--- src/rtl/clock_ratio_gen_if.sv ---
// clock_ratio_gen_if: configuration request/ready handshake selecting a channel and its new divisor.
interface clock_ratio_gen_if #(
  parameter int NUM_CH    = 4,
  parameter int DIV_WIDTH = 8
);
  localparam int CH_W = NUM_CH > 1 ? $clog2(NUM_CH) : 1;
  logic                 cfg_valid;
  logic                 cfg_ready;
  logic [CH_W-1:0]      cfg_channel;
  logic [DIV_WIDTH-1:0] cfg_divisor;
  modport master (output cfg_valid, cfg_channel, cfg_divisor, input cfg_ready);
  modport slave  (input cfg_valid, cfg_channel, cfg_divisor, output cfg_ready);
endinterface

--- src/rtl/clock_ratio_gen.sv ---
// clock_ratio_gen: NUM_CH programmable clock-enable/square-wave dividers with glitch-free ratio updates.
// Define CLOCK_RATIO_GEN_LOCK_EN to report lock after LOCK_CYCLES pulses at a stable ratio.
module clock_ratio_gen #(
  parameter int NUM_CH      = 4,
  parameter int DIV_WIDTH   = 8,
  parameter int DEFAULT_DIV = 1,
  parameter int LOCK_CYCLES = 4
) (
  input  logic              base_clock,
  input  logic              reset_n,
  clock_ratio_gen_if.slave  cfg,
  output logic [NUM_CH-1:0] ce_out,
  output logic [NUM_CH-1:0] clk_out,
  output logic [NUM_CH-1:0] busy,
  output logic [NUM_CH-1:0] locked
);
  logic [NUM_CH-1:0][DIV_WIDTH-1:0] div_q, div_d, cnt_q, cnt_d, pdiv_q, pdiv_d;
  logic [NUM_CH-1:0] pend_q, pend_d, ce_q, ce_d, clk_q, clk_d, lck_q, lck_d, tc, app, acc;
  logic in_rng;
`ifdef CLOCK_RATIO_GEN_LOCK_EN
  localparam int LW = $clog2(LOCK_CYCLES + 1);
  logic [NUM_CH-1:0][LW-1:0] lk_q, lk_d;
`endif
  assign in_rng        = int'(cfg.cfg_channel) < NUM_CH;
  assign cfg.cfg_ready = in_rng ? ~pend_q[cfg.cfg_channel] : 1'b1;
  assign ce_out        = ce_q;
  assign clk_out       = clk_q;
  assign busy          = pend_q;
  assign locked        = lck_q;
  // A pending divisor is applied only when disabled or at terminal count, so no period is ever cut short
  always_comb begin
    for (int i = 0; i < NUM_CH; i++) begin
      tc[i]     = div_q[i] != '0 && cnt_q[i] == div_q[i] - DIV_WIDTH'(1);
      app[i]    = pend_q[i] && (div_q[i] == '0 || tc[i]);
      acc[i]    = cfg.cfg_valid && cfg.cfg_ready && in_rng && int'(cfg.cfg_channel) == i;
      div_d[i]  = app[i] ? pdiv_q[i] : div_q[i];
      cnt_d[i]  = (app[i] || tc[i] || div_q[i] == '0) ? '0 : cnt_q[i] + DIV_WIDTH'(1);
      pend_d[i] = acc[i] | (pend_q[i] & ~app[i]);
      pdiv_d[i] = acc[i] ? cfg.cfg_divisor : pdiv_q[i];
      ce_d[i]   = tc[i];
      clk_d[i]  = (div_q[i] == '0 || (app[i] && pdiv_q[i] == '0)) ? 1'b0 : clk_q[i] ^ tc[i];
`ifdef CLOCK_RATIO_GEN_LOCK_EN
      lk_d[i]   = (app[i] || div_q[i] == '0) ? '0 :
                  (tc[i] && lk_q[i] != LW'(LOCK_CYCLES)) ? lk_q[i] + LW'(1) : lk_q[i];
      lck_d[i]  = lk_d[i] == LW'(LOCK_CYCLES);
`else
      lck_d[i]  = div_d[i] != '0;
`endif
    end
  end
  always_ff @(posedge base_clock or negedge reset_n)
    if (!reset_n) begin
      div_q  <= {NUM_CH{DIV_WIDTH'(DEFAULT_DIV)}};
      cnt_q  <= '0;
      pdiv_q <= '0;
      pend_q <= '0;
      ce_q   <= '0;
      clk_q  <= '0;
      lck_q  <= '0;
`ifdef CLOCK_RATIO_GEN_LOCK_EN
      lk_q   <= '0;
`endif
    end else begin
      div_q  <= div_d;
      cnt_q  <= cnt_d;
      pdiv_q <= pdiv_d;
      pend_q <= pend_d;
      ce_q   <= ce_d;
      clk_q  <= clk_d;
      lck_q  <= lck_d;
`ifdef CLOCK_RATIO_GEN_LOCK_EN
      lk_q   <= lk_d;
`endif
    end
endmodule
--- src/flat_wrapper.sv ---
// flat-port wrapper written by rule: the top's interface ports become plain ports
module clock_ratio_gen_flat 
#(
  parameter int NUM_CH      = 4,
  parameter int DIV_WIDTH   = 8,
  parameter int DEFAULT_DIV = 1,
  parameter int LOCK_CYCLES = 4
)
  (base_clock, reset_n, ce_out, clk_out, busy, locked, cfg_cfg_valid, cfg_cfg_channel, cfg_cfg_divisor, cfg_cfg_ready);
  clock_ratio_gen_if #(.NUM_CH(NUM_CH), .DIV_WIDTH(DIV_WIDTH)) cfg_i ();
  input  logic base_clock;
  input  logic reset_n;
  output logic [NUM_CH-1:0] ce_out;
  output logic [NUM_CH-1:0] clk_out;
  output logic [NUM_CH-1:0] busy;
  output logic [NUM_CH-1:0] locked;
  input wire logic [$bits(cfg_i.cfg_valid)-1:0] cfg_cfg_valid;
  input wire logic [$bits(cfg_i.cfg_channel)-1:0] cfg_cfg_channel;
  input wire logic [$bits(cfg_i.cfg_divisor)-1:0] cfg_cfg_divisor;
  output wire logic [$bits(cfg_i.cfg_ready)-1:0] cfg_cfg_ready;
  assign cfg_i.cfg_valid = cfg_cfg_valid;
  assign cfg_i.cfg_channel = cfg_cfg_channel;
  assign cfg_i.cfg_divisor = cfg_cfg_divisor;
  assign cfg_cfg_ready = cfg_i.cfg_ready;
  clock_ratio_gen #(.NUM_CH(NUM_CH), .DIV_WIDTH(DIV_WIDTH), .DEFAULT_DIV(DEFAULT_DIV), .LOCK_CYCLES(LOCK_CYCLES)) u_core (.base_clock(base_clock), .reset_n(reset_n), .cfg(cfg_i), .ce_out(ce_out), .clk_out(clk_out), .busy(busy), .locked(locked));
endmodule
--- config.mk ---
export PLATFORM = ihp-sg13g2
export DESIGN_NAME = clock_ratio_gen_flat
export DESIGN_NICKNAME = d
export VERILOG_FILES = /design/src/rtl/clock_ratio_gen_if.sv /design/src/rtl/clock_ratio_gen.sv /design/src/flat_wrapper.sv
export SDC_FILE = /design/constraint.sdc
export NUM_CORES = 1
export LEC_CHECK = 0
export BUFFER_PORTS_ARGS = -buffer_cell sg13g2_buf_2
export CORE_MARGIN = 18
export CORE_UTILIZATION = 45
export DETAILED_ROUTE_END_ITERATION = 10
export PLACE_DENSITY = 0.68
export SETUP_SLACK_MARGIN = 0.15
export SYNTH_ARGS = -nofsm -noshare
export SYNTH_HDL_FRONTEND = slang
export SYNTH_SLANG_ARGS = --single-unit
--- constraint.sdc ---
create_clock -name base_clock -period 1.9 [get_ports base_clock]
set_input_delay 0.19 -clock base_clock [delete_from_list [all_inputs] [get_ports base_clock]]
set_output_delay 0.19 -clock base_clock [all_outputs]
set_load 0.01 [all_outputs]
# Word level (Yosys, flattened, before mapping)
# Index checks and enable logic that the tools add are counted.
# W data, S select, Z words.
[word_totals] reg_bits=112 in_bits=13
[classes] n_mux=14 eq_ne=7 add_sub_neg=8 order_cmp=1 n_bitwise=17 reduce_logical=50
[ops] cell="$logic_not A8 Y1" n=8
[ops] cell="$mux W8" n=8
[ops] cell="$reduce_bool A8 Y1" n=8
[ops] cell="$add A8 B1 Y8 const B" n=4
[ops] cell="$eq A8 B8 Y1" n=4
[ops] cell="$sub A8 B1 Y8 const B" n=4
[ops] cell="$logic_and A1 B1 Y1" n=17
[ops] cell="$logic_or A1 B1 Y1" n=16
[ops] cell="$mux W1" n=5
[ops] cell="$not A1 Y1" n=5
[ops] cell="$and A1 B1 Y1" n=4
[ops] cell="$eq A2 B2 Y1 const B" n=2
[ops] cell="$or A1 B1 Y1" n=4
[ops] cell="$xor A1 B1 Y1" n=4
[ops] cell="$lt A2 B3 Y1 const B" n=1
[ops] cell="$bmux W1 S2" n=1
[ops] cell="$eq A2 B1 Y1 const B" n=1
[ops] cell="$logic_not A2 Y1" n=1

# Logic depth before layout (Yosys ltp)
# Gate-level depths: netlist (run 1).
[depth] depth_word=8 depth_mapped=11

# Least setup slack after synthesis (run 1)
# OpenSTA, ideal clock, no wires.
[synth_path] kind="register -> register" from="register u_core.div_q[24] (netlist bit)" to="register u_core.div_q[24] (netlist bit)" t_required_ns=1.778 t_arrival_ns=1.444 slack_ns=0.334 synth_period_minus_slack_ns=1.566 stages_incl_launch_ff=12 n_path_buf=4 cell_sequence="dfrbpq_1 -> buf_8 -> nor2b_2 -> nand4_1 -> buf_4 -> and2_1 -> or4_1 -> o21ai_1 -> buf_4 -> a21o_2 -> buf_8 -> mux2_1"
[synth_between] elab_chain_len=6
[synth_lines] element="start, declared" line_no="clock_ratio_gen.sv:17" source="logic [NUM_CH-1:0][DIV_WIDTH-1:0] div_q, div_d, cnt_q, cnt_d, pdiv_q, pdiv_d;"
[synth_lines] element="start signal, assigned" line_no="clock_ratio_gen.sv:53" source="div_q <= {NUM_CH{DIV_WIDTH'(DEFAULT_DIV)}};"
[synth_lines] element="start signal, assigned" line_no="clock_ratio_gen.sv:64" source="div_q <= div_d;"
[synth_lines] element="$sub A8 B1 Y8" line_no="clock_ratio_gen.sv:33" source="tc[i] = div_q[i] != '0 && cnt_q[i] == div_q[i] - DIV_WIDTH'(1);"
[synth_lines] element="$eq A8 B8 Y1" line_no="clock_ratio_gen.sv:33"
[synth_lines] element="$logic_and A1 B1 Y1" line_no="clock_ratio_gen.sv:33"
[synth_lines] element="$logic_or A1 B1 Y1" line_no="clock_ratio_gen.sv:34" source="app[i] = pend_q[i] && (div_q[i] == '0 || tc[i]);"
[synth_lines] element="$logic_and A1 B1 Y1" line_no="clock_ratio_gen.sv:34"
[synth_lines] element="$mux W8 (*)" line_no="clock_ratio_gen.sv:36" source="div_d[i] = app[i] ? pdiv_q[i] : div_q[i];"
# Every way passes the cells marked *; elsewhere a longest branch is shown, timed or not.
# A chain may end at the register's enable or synchronous reset.

==> results of run 1 <==
-- worst max-delay path, cell delays in order (launching register included) --
cell      delay, ps
dfrbpq_1        260
nor2b_2         180
nand3_1         150
buf_2           150
a21o_1          140
a21oi_1         120
o21ai_1         170
a21o_2          230
buf_1            80
a22oi_1          90
-- logic make-up (layout without fill, tap and decap cells) --
family | count (synthesis) | in the layout | share of synthesized area, %
simple gates | 298 | 298 | 23.04
mux | 22 | 22 | 3.559
buf+inv | 121 | 182 | 8.315
compound gates | 164 | 164 | 13.79
flops | 112 | 112 | 46.39
xor+xnor | 40 | 40 | 4.909
-- how the worst max path moves through the flow --
stage                             endpoint  slack [ps]
3_3_place_gp   u_core.clk_out[0]$_DFF_PN0_         230
4_1_cts         u_core.div_q[16]$_DFF_PN1_         170
2_1_floorplan   u_core.div_q[24]$_DFF_PN1_         330
6_report        u_core.div_q[23]$_DFF_PN0_         200
3_5_place_dp   u_core.clk_out[0]$_DFF_PN0_         120
5_1_grt          u_core.div_q[4]$_DFF_PN0_         120
-- repair_timing --
action                     4_1_cts  5_1_grt
resized for setup                1       12
cloned                           0        0
setup buffers                    1       17
setup endpoints to repair        1       48
pin swaps                        1        8
-- layout by cell type, fill, tap and decap left out, types with 20 or more instances in the layout --
master and instances:
dfrbpq_1 110, o21ai_1 96, inv_1 71, nor2_1 70
nand2_1 58, buf_1 54, buf_2 39, nor3_1 34
xnor2_1 26, nand3_1 25, a21oi_1 24, mux2_1 20
-- flip-flops by register name, indices dropped and copies added (netlist names) --
name,count
u_core.ce_out,4
u_core.clk_out,4
u_core.div_q,32
u_core.busy,4
u_core.cnt_q,32
u_core.locked,4
u_core.pdiv_q,32
-- cell usage after synthesis (8+ instances only) --
master and instances:
xor2_1 14, and2_1 13, buf_1 22, o21ai_1 96, inv_1 71, nand4_1 12, mux2_1 20, a21oi_1 24
nor4_1 17, buf_4 10, a22oi_1 18, buf_2 8, or2_1 13, xnor2_1 26, nand3_1 25, dfrbpq_1 112
nor2_1 72, nand2b_1 8, a21o_1 17, nand2_1 58, nor3_1 35, buf_8 9
-- routing by layer --
metal   track usage (%)  part of all wire (%)
Metal5                0                     0
Metal2            18.29                    54
Metal4           0.1244                   3.7
Metal3            10.88                    42
-- per-stage QoR --
stage / setup slack, ps / hold WS (ps) / cell area (µm²) / std cells
2_1_floorplan: 334.3 / 278.4 / 11830 / 757
3_3_place_gp: 226.2 / 301.0 / 11840 / 783
3_5_place_dp: 122.4 / 304.3 / 11840 / 783
4_1_cts: 169.1 / 65.23 / 12600 / 801
5_1_grt: 118.2 / 70.72 / 12760 / 818
6_report: 203.3 / 80.19 / 12760 / 818
-- power groups by stage --
stage,combinational [mW],sequential [mW],clock (mW)
2_1_floorplan,2.10,4.63,0
3_3_place_gp,2.26,4.86,0
4_1_cts,2.38,4.87,1.94
6_report,2.46,4.87,1.92
3_5_place_dp,2.35,4.89,0
5_1_grt,2.74,4.97,2.03
-- final cells by class --
type	instances	share of cell area (%)
clock buffer	17	5.871
sequential	112	43.01
multi-input combinational	524	42.19
inverter	72	3.085
timing repair buffer	93	5.842
==> impl_metrics.csv, run 1 <==
group,metric,value,unit
outcome,status,"complete, but fails checks",
outcome,violations_in_the_final_reports,"max-fanout violations",
run,drv.max_cap_violation_count,0,
detailed_routing,drt_iter0_drc,448,
timing,timing.final.hold_violations,0,
logic_synthesis,synth_top_area_cell,"dfrbpq_1",
timing,final_min_period_over_clock_period,89.30,%
detailed_routing,routed_metal2_length,11090,µm
detailed_routing,total_routed_length,20560,µm
floorplan,num_tap_cells,0,
pwr,irDropWorstVdd,6476,µV
finish,layout-drive-gt1-share,10.27,%
detailed_routing,detailedRoute.firstPassIterationCount,5,
grt,largest_net_degree_at_the_start_of_global_routing,17,
placed_design,buffer_ports.inserted,29,
timing,tightestPinTransition,414.0,ps
logic_synthesis,yosys.cell_types.count,40,
critical_path,worstReg2RegEnd,"u_core.div_q[23]$_DFF_PN0_",
pwr,cellPowerDensity,724.8,mW/mm²
timing,pins_over_their_fanout_limit,1,
finish,multiInputGateArea,0.005385,mm²
detailed_routing,remaining_drc_errors,0,
pwr,p_total,9.251,mW
clock_tree,clock_network_latency_to_the_later_pin_of_the_worst_skew_pair,300,ps
pwr,leakage,877.5,nW
floorplan,fp.dieH,198.1,µm
timing,setup_viol,0,
clock_tree,cts_hold_buf,0,
clock_tree,clk_pin_slew_worst_paths,30,ps
logic_synthesis,synthesis.yosys.warnings,1,
detailed_routing,dr_wl_metal4,753,µm
pwr,reg_power_share,52.7,%
timing,max_freq,589.4,MHz
clock_tree,cts_tree,"done",
pwr,p_sw,2.570,mW
logic_synthesis,yosysSeqAreaShare,46.39,%
floorplan,fp.dieW,198.1,µm
grt,grt_overflow,0,
detailed_routing,wire_per_inst,25.14,µm
worst_hold_path,hold_path.startpoint,"cfg_cfg_divisor[4]",
logic_synthesis,syn_area,0.01183,mm²
detailed_routing,routed_via_density,6.699,
grt,grt_pass1_vias,5380,
critical_path,r2r-start,"u_core.div_q[16]$_DFF_PN1_",
worst_hold_path,min_path_type,"input pin to register",
timing,final_max_slew_viol_count,0,
logic_synthesis,post_synth_inst_count,757,
finish,postLayoutCoreUtil,49.70,%
critical_path,cp_data_arrival_time,1860,ps
critical_path,cp-startpoint,"u_core.div_q[16]$_DFF_PN1_",
placed_design,place_congestion,0.4807,
critical_path,ff2ff_setup_slack,200,ps
clock_tree,ctsLongestPathBuffers,2,
pwr,comb_power_share,26.6,%
clock_tree,numClockSinks,112,
detailed_routing,detailroute.wirelength.metal3,8714,µm
logic_synthesis,synth.top_cell.area_share,46.39,%
logic_synthesis,ys_top_cells_by_area,"dfrbpq_1 46%, o21ai_1 7.4%, nor2_1 4.4%",
detailed_routing,dr_total_vias,5480,
clock_tree,h-tree-depth,4,
logic_synthesis,synthesized_area_per_cell,15.62,µm²
floorplan,die-area,0.03925,mm²
critical_path,cp-start-kind,"register",
pwr,p_sw_share,27.78,%
floorplan,io_pins,30,
floorplan,site_rows,42,
clock_tree,cts-root-buf,"buf_8",
grt,track_usage,7.113,%
critical_path,reg2reg_depth,9,
pwr,p_int,6.681,mW
worst_hold_path,hold_end,"u_core.pdiv_q[28]$_DFFE_PN0P_",
floorplan,core-area,0.02568,mm²
critical_path,critical_path_class,"register to register",
finish,seqCellArea,0.005490,mm²
timing,slew_headroom,83.49,%
timing,rsz0062_at_grt,"true",
logic_synthesis,ys_seq_elements,112,
pwr,clockPowerShare,20.7,%
critical_path,crit_path_end_kind,"register",
clock_tree,cts_buffers,17,
worst_hold_path,whs_path_depth,3,
critical_path,cp.required,2060,ps
finish,flow.area_growth_from_synthesis,7.915,%
detailed_routing,antenna_violating_nets_post_route,0,
finish,fillCellCount,1462,
timing,final_period_minus_worst_setup_slack,1697,ps
timing,timing.clock.skew,7.771,ps
grt,antenna_found_initial,0,
finish,antenna_cells,0,
logic_synthesis,mappedNetlistNets,770,
critical_path,crit_path_max_fanout,7,
placed_design,dp.final_hpwl,15400,µm
logic_synthesis,postSynth.topFlopCell,"dfrbpq_1",
floorplan,initial_utilization,46.06,%
grt,grt_first_pass_wirelength,33310,µm
finish,fin_nets,833,
timing,totalNegativeSetupSlack,0,ps
No activity file was read; power rests on OpenSTA's default activity.
==> inputs of run 2 (changes only) <==
PLACE_DENSITY = 0.75   (was 0.68)
==> run 2 against run 1 <==
The flow still finishes with violations (max-fanout violations). Non-clock buffer count unchanged. Critical path type unchanged. Utilization about the same. Combinational power about the same. Global-route usage decreased by 0.29 points. Clock power about the same. Power decreased by 0.40%. Worst hold slack improved by 10 ps. Via count decreased by 2.7%. Clock skew increased by 1.4 ps. First-iteration DRC count decreased by 35%. Sequential power about the same. Cell count unchanged.
==> impl_metrics.csv, run 2 (same netlist as run 1, synthesis figures left out) <==
group,metric,value,unit
detailed_routing,routed_via_density,6.521,
floorplan,fp.dieH,198.1,µm
timing,final_max_slew_viol_count,0,
critical_path,worstReg2RegEnd,"u_core.clk_out[0]$_DFF_PN0_",
worst_hold_path,min_path_type,"input pin to register",
detailed_routing,total_routed_length,19780,µm
floorplan,fp.dieW,198.1,µm
grt,track_usage,6.825,%
floorplan,io_pins,30,
timing,max_freq,612.4,MHz
timing,timing.clock.skew,9.184,ps
detailed_routing,dr_total_vias,5334,
detailed_routing,drt_iter0_drc,293,
timing,final_period_minus_worst_setup_slack,1633,ps
pwr,clockPowerShare,20.9,%
placed_design,dpl_cell_area,0.01189,mm²
clock_tree,cts_hold_buf,0,
timing,totalNegativeSetupSlack,0,ps
detailed_routing,antenna_violating_nets_post_route,0,
clock_tree,numClockSinks,112,
floorplan,num_tap_cells,0,
timing,slew_headroom,84.17,%
pwr,irDropWorstVdd,8489,µV
placed_design,dp.final_hpwl,14550,µm
clock_tree,clock_network_latency_to_the_later_pin_of_the_worst_skew_pair,300,ps
detailed_routing,detailroute.wirelength.metal3,8581,µm
finish,top_regs,"u_core.cnt_q x32, u_core.div_q x32, u_core.pdiv_q x32",
detailed_routing,remaining_drc_errors,0,
clock_tree,ctsLongestPathBuffers,2,
detailed_routing,wire_per_inst,24.17,µm
pwr,comb_power_share,26.4,%
outcome,status,"complete, but fails checks",
timing,timing.final.hold_violations,0,
timing,pins_over_their_fanout_limit,1,
pwr,cellPowerDensity,721.7,mW/mm²
finish,layout.cell_area.non_filler,0.01277,mm²
outcome,violations_in_the_final_reports,"max-fanout violations",
finish,fillCellCount,1453,
grt,grt_overflow,0,
placed_design,place_congestion,0.4786,
clock_tree,cts_tree,"done",
finish,antenna_cells,0,
finish,layout_common_cells,"112 x dfrbpq_1, 96 x o21ai_1, 71 x inv_1, 71 x nor2_1, 58 x nand2_1",
critical_path,cp.required,2080,ps
critical_path,critical_path.endpoint,"u_core.clk_out[0]$_DFF_PN0_",
floorplan,initial_utilization,46.06,%
detailed_routing,detailedRoute.firstPassIterationCount,4,
timing,final_min_period_over_clock_period,85.94,%
floorplan,core-area,0.02568,mm²
clock_tree,cts_buffers,17,
floorplan,die-area,0.03925,mm²
pwr,p_sw,2.542,mW
placed_design,dp_cells,790,
finish,fin_nets,833,
clock_tree,h-tree-depth,4,
clock_tree,cts-root-buf,"buf_8",
critical_path,reg2reg_depth,9,
critical_path,r2r-start,"u_core.div_q[0]$_DFF_PN1_",
critical_path,cp-start-kind,"register",
grt,antenna_found_initial,0,
grt,grt_pass1_vias,5326,
pwr,p_sw_share,27.58,%
timing,tightestPinTransition,397.0,ps
critical_path,critical_path_class,"register to register",
critical_path,cp_data_arrival_time,1820,ps
run,drv.max_cap_violation_count,0,
timing,rsz0062_at_grt,"false",
clock_tree,clk_pin_slew_worst_paths,30,ps
critical_path,cp-startpoint,"u_core.div_q[0]$_DFF_PN1_",
pwr,reg_power_share,52.7,%
finish,finalNonFillerCells,818,
finish,final_common_cell,"dfrbpq_1",
grt,grt_first_pass_wirelength,31960,µm
floorplan,site_rows,42,
pwr,p_int,6.671,mW
pwr,leakage,878.7,nW
grt,largest_net_degree_at_the_start_of_global_routing,17,
placed_design,buffer_ports.inserted,29,
critical_path,crit_path_max_fanout,8,
timing,setup_viol,0,
detailed_routing,dr_wl_metal4,395,µm
critical_path,crit_path_end_kind,"register",
finish,flow.area_growth_from_synthesis,7.946,%
critical_path,ff2ff_setup_slack,270,ps
detailed_routing,routed_metal2_length,10800,µm
finish,layout-drive-gt1-share,9.658,%
==> run 2: changes by cell type in the layout (fill, tap and decap cells not counted) <==
cell / delta
dfrbpq_2: -2
nor3_2: +1
dfrbpq_1: +2
a21o_1: +1
buf_2: -3
a21o_2: -1
nor3_1: -1
nor4_2: +1
nor2_1: +1
buf_1: +3
nor4_1: -1
nor2_2: -1
==> run 2: stage by stage <==
| step | util, % | total power, mW | setup slack, ps | hold slack, ps |
|---|---|---|---|---|
| after CTS | 49.22 | 9.166 | 179.5 | 71.81 |
| after detailed placement | 46.30 | 7.214 | 203.4 | 306.6 |
| after global placement | 46.30 | 7.150 | 253.7 | 302.2 |
| final | 49.72 | 9.214 | 267.1 | 90.63 |
| after global routing | 49.72 | 9.686 | 120.8 | 71.43 |
| after floorplan | - | 6.721 | 334.3 | 278.4 |
==> run 2: area by class of cell <==
| type | count | area (µm²) | share of cell area, % |
|---|---|---|---|
| timing repair buffer | 93 | 740.3 | 5.798 |
| clock buffer | 17 | 749.3 | 5.869 |
| inverter | 72 | 393.7 | 3.084 |
| multi-input combinational | 524 | 5398 | 42.28 |
| sequential | 112 | 5487 | 42.97 |
==> run 2: power groups by stage <==
stage	logic [mW]	registers [mW]	clock network, mW
after global routing	2.72	4.94	2.02
final	2.44	4.86	1.92
after detailed placement	2.33	4.89	0
after floorplan	2.10	4.63	0
after global placement	2.28	4.87	0
after CTS	2.36	4.86	1.94
==> run 2: repair_timing <==
item                                   CTS  global route
setup endpoints to repair                0            42
setup buffers                            0            11
endpoints found under the hold margin    0             0
resized for setup                        0             9
==> run 2: worst min path at each step <==
stage / startpoint / endpoint / slack (ps) / cells after the start
2_1_floorplan: u_core.pdiv_q[21]$_DFFE_PN0P_ / u_core.div_q[21]$_DFF_PN0_ / 280 / 2
3_3_place_gp: u_core.pdiv_q[21]$_DFFE_PN0P_ / u_core.div_q[21]$_DFF_PN0_ / 300 / 2
3_5_place_dp: u_core.pdiv_q[22]$_DFFE_PN0P_ / u_core.div_q[22]$_DFF_PN0_ / 310 / 2
4_1_cts: cfg_cfg_divisor[4] / u_core.pdiv_q[20]$_DFFE_PN0P_ / 70 / 3
5_1_grt: cfg_cfg_divisor[4] / u_core.pdiv_q[20]$_DFFE_PN0P_ / 70 / 3
6_report: cfg_cfg_divisor[6] / u_core.pdiv_q[14]$_DFFE_PN0P_ / 90 / 3
==> run 2: worst max-delay path, cell delays in order, from the launching register on <==
cell and delay (ps):
dfrbpq_1 210, nor2b_2 170, nand3_1 170, mux2_1 170
a221oi_1 150, buf_2 120, buf_1 160, nor2_1 60
nor4_1 160, and3_1 150
==> run 2: metal layers <==
metal	part of all wire, %	GRT usage (%)	vias to the layer above
Metal3	43	10.59	101
Metal4	2.0	0	0
Metal1	-	-	2794
Metal2	55	17.46	2439
Metal5	0	0	-
==> inputs of run 3 (changes only) <==
CORE_UTILIZATION = 30   (was 45)
PLACE_DENSITY = 0.57   (was 0.75)
==> run 3 against run 2 <==
The flow still finishes with violations (max-fanout violations). Flip-flop and latch count unchanged. Non-clock buffer count increased by 2. Maximum frequency about the same. Combinational power decreased by 2%. Final area about the same. Cell count increased by 0.24%. Via count decreased by 1.8%. First-iteration DRC count decreased by 8.9%. Clock-buffer cell count unchanged. Worst hold slack got worse by 4.7 ps. Critical endpoint is now u_core.div_q[0]$_DFF_PN1_. Largest cell class unchanged.
==> impl_metrics.csv, run 3 (same netlist as run 1, synthesis figures left out) <==
group,metric,value,unit
run,drv.max_cap_violation_count,0,
critical_path,timing.critical_path.cells,"nor2b_2 > nand3_1 > mux2_1 > a221oi_1 > buf_2 > nand3_1 > o21ai_1 > mux2_1",
clock_tree,numClockSinks,112,
finish,fin_nets,835,
floorplan,initial_utilization,30.35,%
critical_path,critical_path.endpoint,"u_core.div_q[0]$_DFF_PN1_",
grt,grt_most_used_layer,"Metal2",
timing,pins_over_their_fanout_limit,1,
clock_tree,cts_hold_buf,0,
critical_path,reg2reg_depth,8,
pwr,p_total,9.170,mW
placed_design,buffer_ports.inserted,29,
detailed_routing,detailedRoute.firstPassIterationCount,5,
critical_path,crit_path_end_kind,"register",
critical_path,worstReg2RegEnd,"u_core.div_q[0]$_DFF_PN1_",
grt,global_route.usage.metal4,0.1030,%
detailed_routing,total_routed_length,20450,µm
grt,gr-usage-metal3,7.834,%
finish,layout_common_cells,"111 x dfrbpq_1, 96 x o21ai_1, 72 x nor2_1",
grt,track_usage,5.018,%
pwr,cellPowerDensity,718.7,mW/mm²
critical_path,worst_path_max_delay_cell,"dfrbpq_1",
critical_path,cp.required,2080,ps
detailed_routing,dr_total_vias,5240,
floorplan,fp.dieW,234.6,µm
detailed_routing,antenna_violating_nets_post_route,0,
detailed_routing,drt_iter0_drc,267,
finish,antenna_cells,0,
critical_path,cp_data_arrival_time,1820,ps
placed_design,place_congestion,0.4499,
grt,largest_net_degree_at_the_start_of_global_routing,17,
worst_hold_path,whs_path_depth,3,
timing,final_period_minus_worst_setup_slack,1634,ps
clock_tree,clk_pin_slew_worst_paths,30,ps
critical_path,cp-startpoint,"u_core.div_q[0]$_DFF_PN1_",
grt,grt_first_pass_wirelength,32490,µm
timing,final_max_slew_viol_count,0,
timing,rsz0062_at_grt,"false",
grt,grt_pass1_vias,5249,
floorplan,site_rows,52,
pwr,irDropWorstVdd,7189,µV
outcome,violations_in_the_final_reports,"max-fanout violations",
timing,timing.clock.skew,4.322,ps
grt,grt_util_metal2,12.65,%
timing,setup_viol,0,
critical_path,ff2ff_setup_slack,270,ps
detailed_routing,routed_via_density,6.390,
critical_path,r2r-start,"u_core.div_q[0]$_DFF_PN1_",
finish,final_common_cell,"dfrbpq_1",
finish,flow.area_growth_from_synthesis,7.870,%
floorplan,fp.dieH,234.6,µm
clock_tree,ctsLongestPathBuffers,2,
finish,layout-drive-gt1-share,9.146,%
clock_tree,cts-root-buf,"buf_8",
worst_hold_path,min_path_type,"input pin to register",
clock_tree,cts_tree,"done",
outcome,status,"complete, but fails checks",
grt,antenna_found_initial,0,
finish,top_regs,"u_core.cnt_q x32, u_core.div_q x32, u_core.pdiv_q x32",
placed_design,dp.final_hpwl,15400,µm
pwr,leakage,1699,nW
timing,max_freq,612.2,MHz
detailed_routing,remaining_drc_errors,0,
floorplan,core-area,0.03897,mm²
timing,totalNegativeSetupSlack,0,ps
critical_path,cpPeakStageDelay,220,ps
timing,tightestPinTransition,346.1,ps
timing,timing.final.hold_violations,0,
clock_tree,cts_buffers,17,
detailed_routing,wire_per_inst,24.94,µm
grt,grt_overflow,0,
critical_path,critical_path_class,"register to register",
floorplan,num_tap_cells,0,
timing,slew_headroom,86.20,%
timing,final_min_period_over_clock_period,85.98,%
critical_path,crit_path_max_fanout,6,
floorplan,die-area,0.05502,mm²
floorplan,io_pins,30,
critical_path,cp-start-kind,"register",
clock_tree,h-tree-depth,4,
clock_tree,clock_network_latency_to_the_later_pin_of_the_worst_skew_pair,300,ps
==> run 3: worst min-delay path by stage <==
| stage | slack, ps | from | to |
|---|---|---|---|
| 5_1_grt | 70 | cfg_cfg_divisor[1] | u_core.pdiv_q[17]$_DFFE_PN0P_ |
| 3_5_place_dp | 300 | u_core.pdiv_q[11]$_DFFE_PN0P_ | u_core.div_q[11]$_DFF_PN0_ |
| 6_report | 90 | cfg_cfg_divisor[1] | u_core.pdiv_q[17]$_DFFE_PN0P_ |
| 3_3_place_gp | 300 | u_core.pdiv_q[11]$_DFFE_PN0P_ | u_core.div_q[11]$_DFF_PN0_ |
| 2_1_floorplan | 280 | u_core.pdiv_q[21]$_DFFE_PN0P_ | u_core.div_q[21]$_DFF_PN0_ |
| 4_1_cts | 70 | cfg_cfg_divisor[1] | u_core.pdiv_q[17]$_DFFE_PN0P_ |
==> run 3: per-stage QoR <==
step	worst slack [ps]	std cells	hold slack (ps)	utilization, %	instance area, µm²
2_1_floorplan	334.3	757	278.4	-	11830
3_3_place_gp	262.6	788	297.9	30.48	11880
3_5_place_dp	191.9	788	297.0	30.48	11880
4_1_cts	183.6	805	74.73	32.40	12620
5_1_grt	156.5	820	73.60	32.74	12760
6_report	266.4	820	85.92	32.74	12760
==> run 3: what timing repair did <==
item                                    CTS  global route
resized for setup                         0             5
setup buffers                             0            15
hold endpoints to repair                  0             0
endpoints found under the setup margin    0            46
==> run 3: cell type report <==
class                           instances  area, µm²
Inverter                               72      393.7
Fill cell                            2539      26210
Timing Repair Buffer                   95      751.2
Multi-Input combinational cell        524       5376
Clock buffer                           17      749.3
Sequential cell                       112       5489
==> run 3: metal layers <==
| layer | up-vias | wire (µm) |
|---|---|---|
| Metal5 | - | 0 |
| Metal2 | 2360 | 11150 |
| Metal3 | 79 | 8820 |
| Metal4 | 0 | 483 |
| Metal1 | 2801 | - |
==> run 3: worst max-delay path: cells and delay by family (launching register included) <==
kind / cells / cell delay (ps)
mux: 2 / 380
simple gates: 3 / 480
compound gates: 2 / 310
flops: 1 / 220
buf+inv: 1 / 130
==> run 3: where the power goes <==
part	internal, mW	total (mW)	switching, mW
Sequential	4.34	4.86	0.514
Combinational	1.05	2.39	1.34
Clock	1.26	1.93	0.662
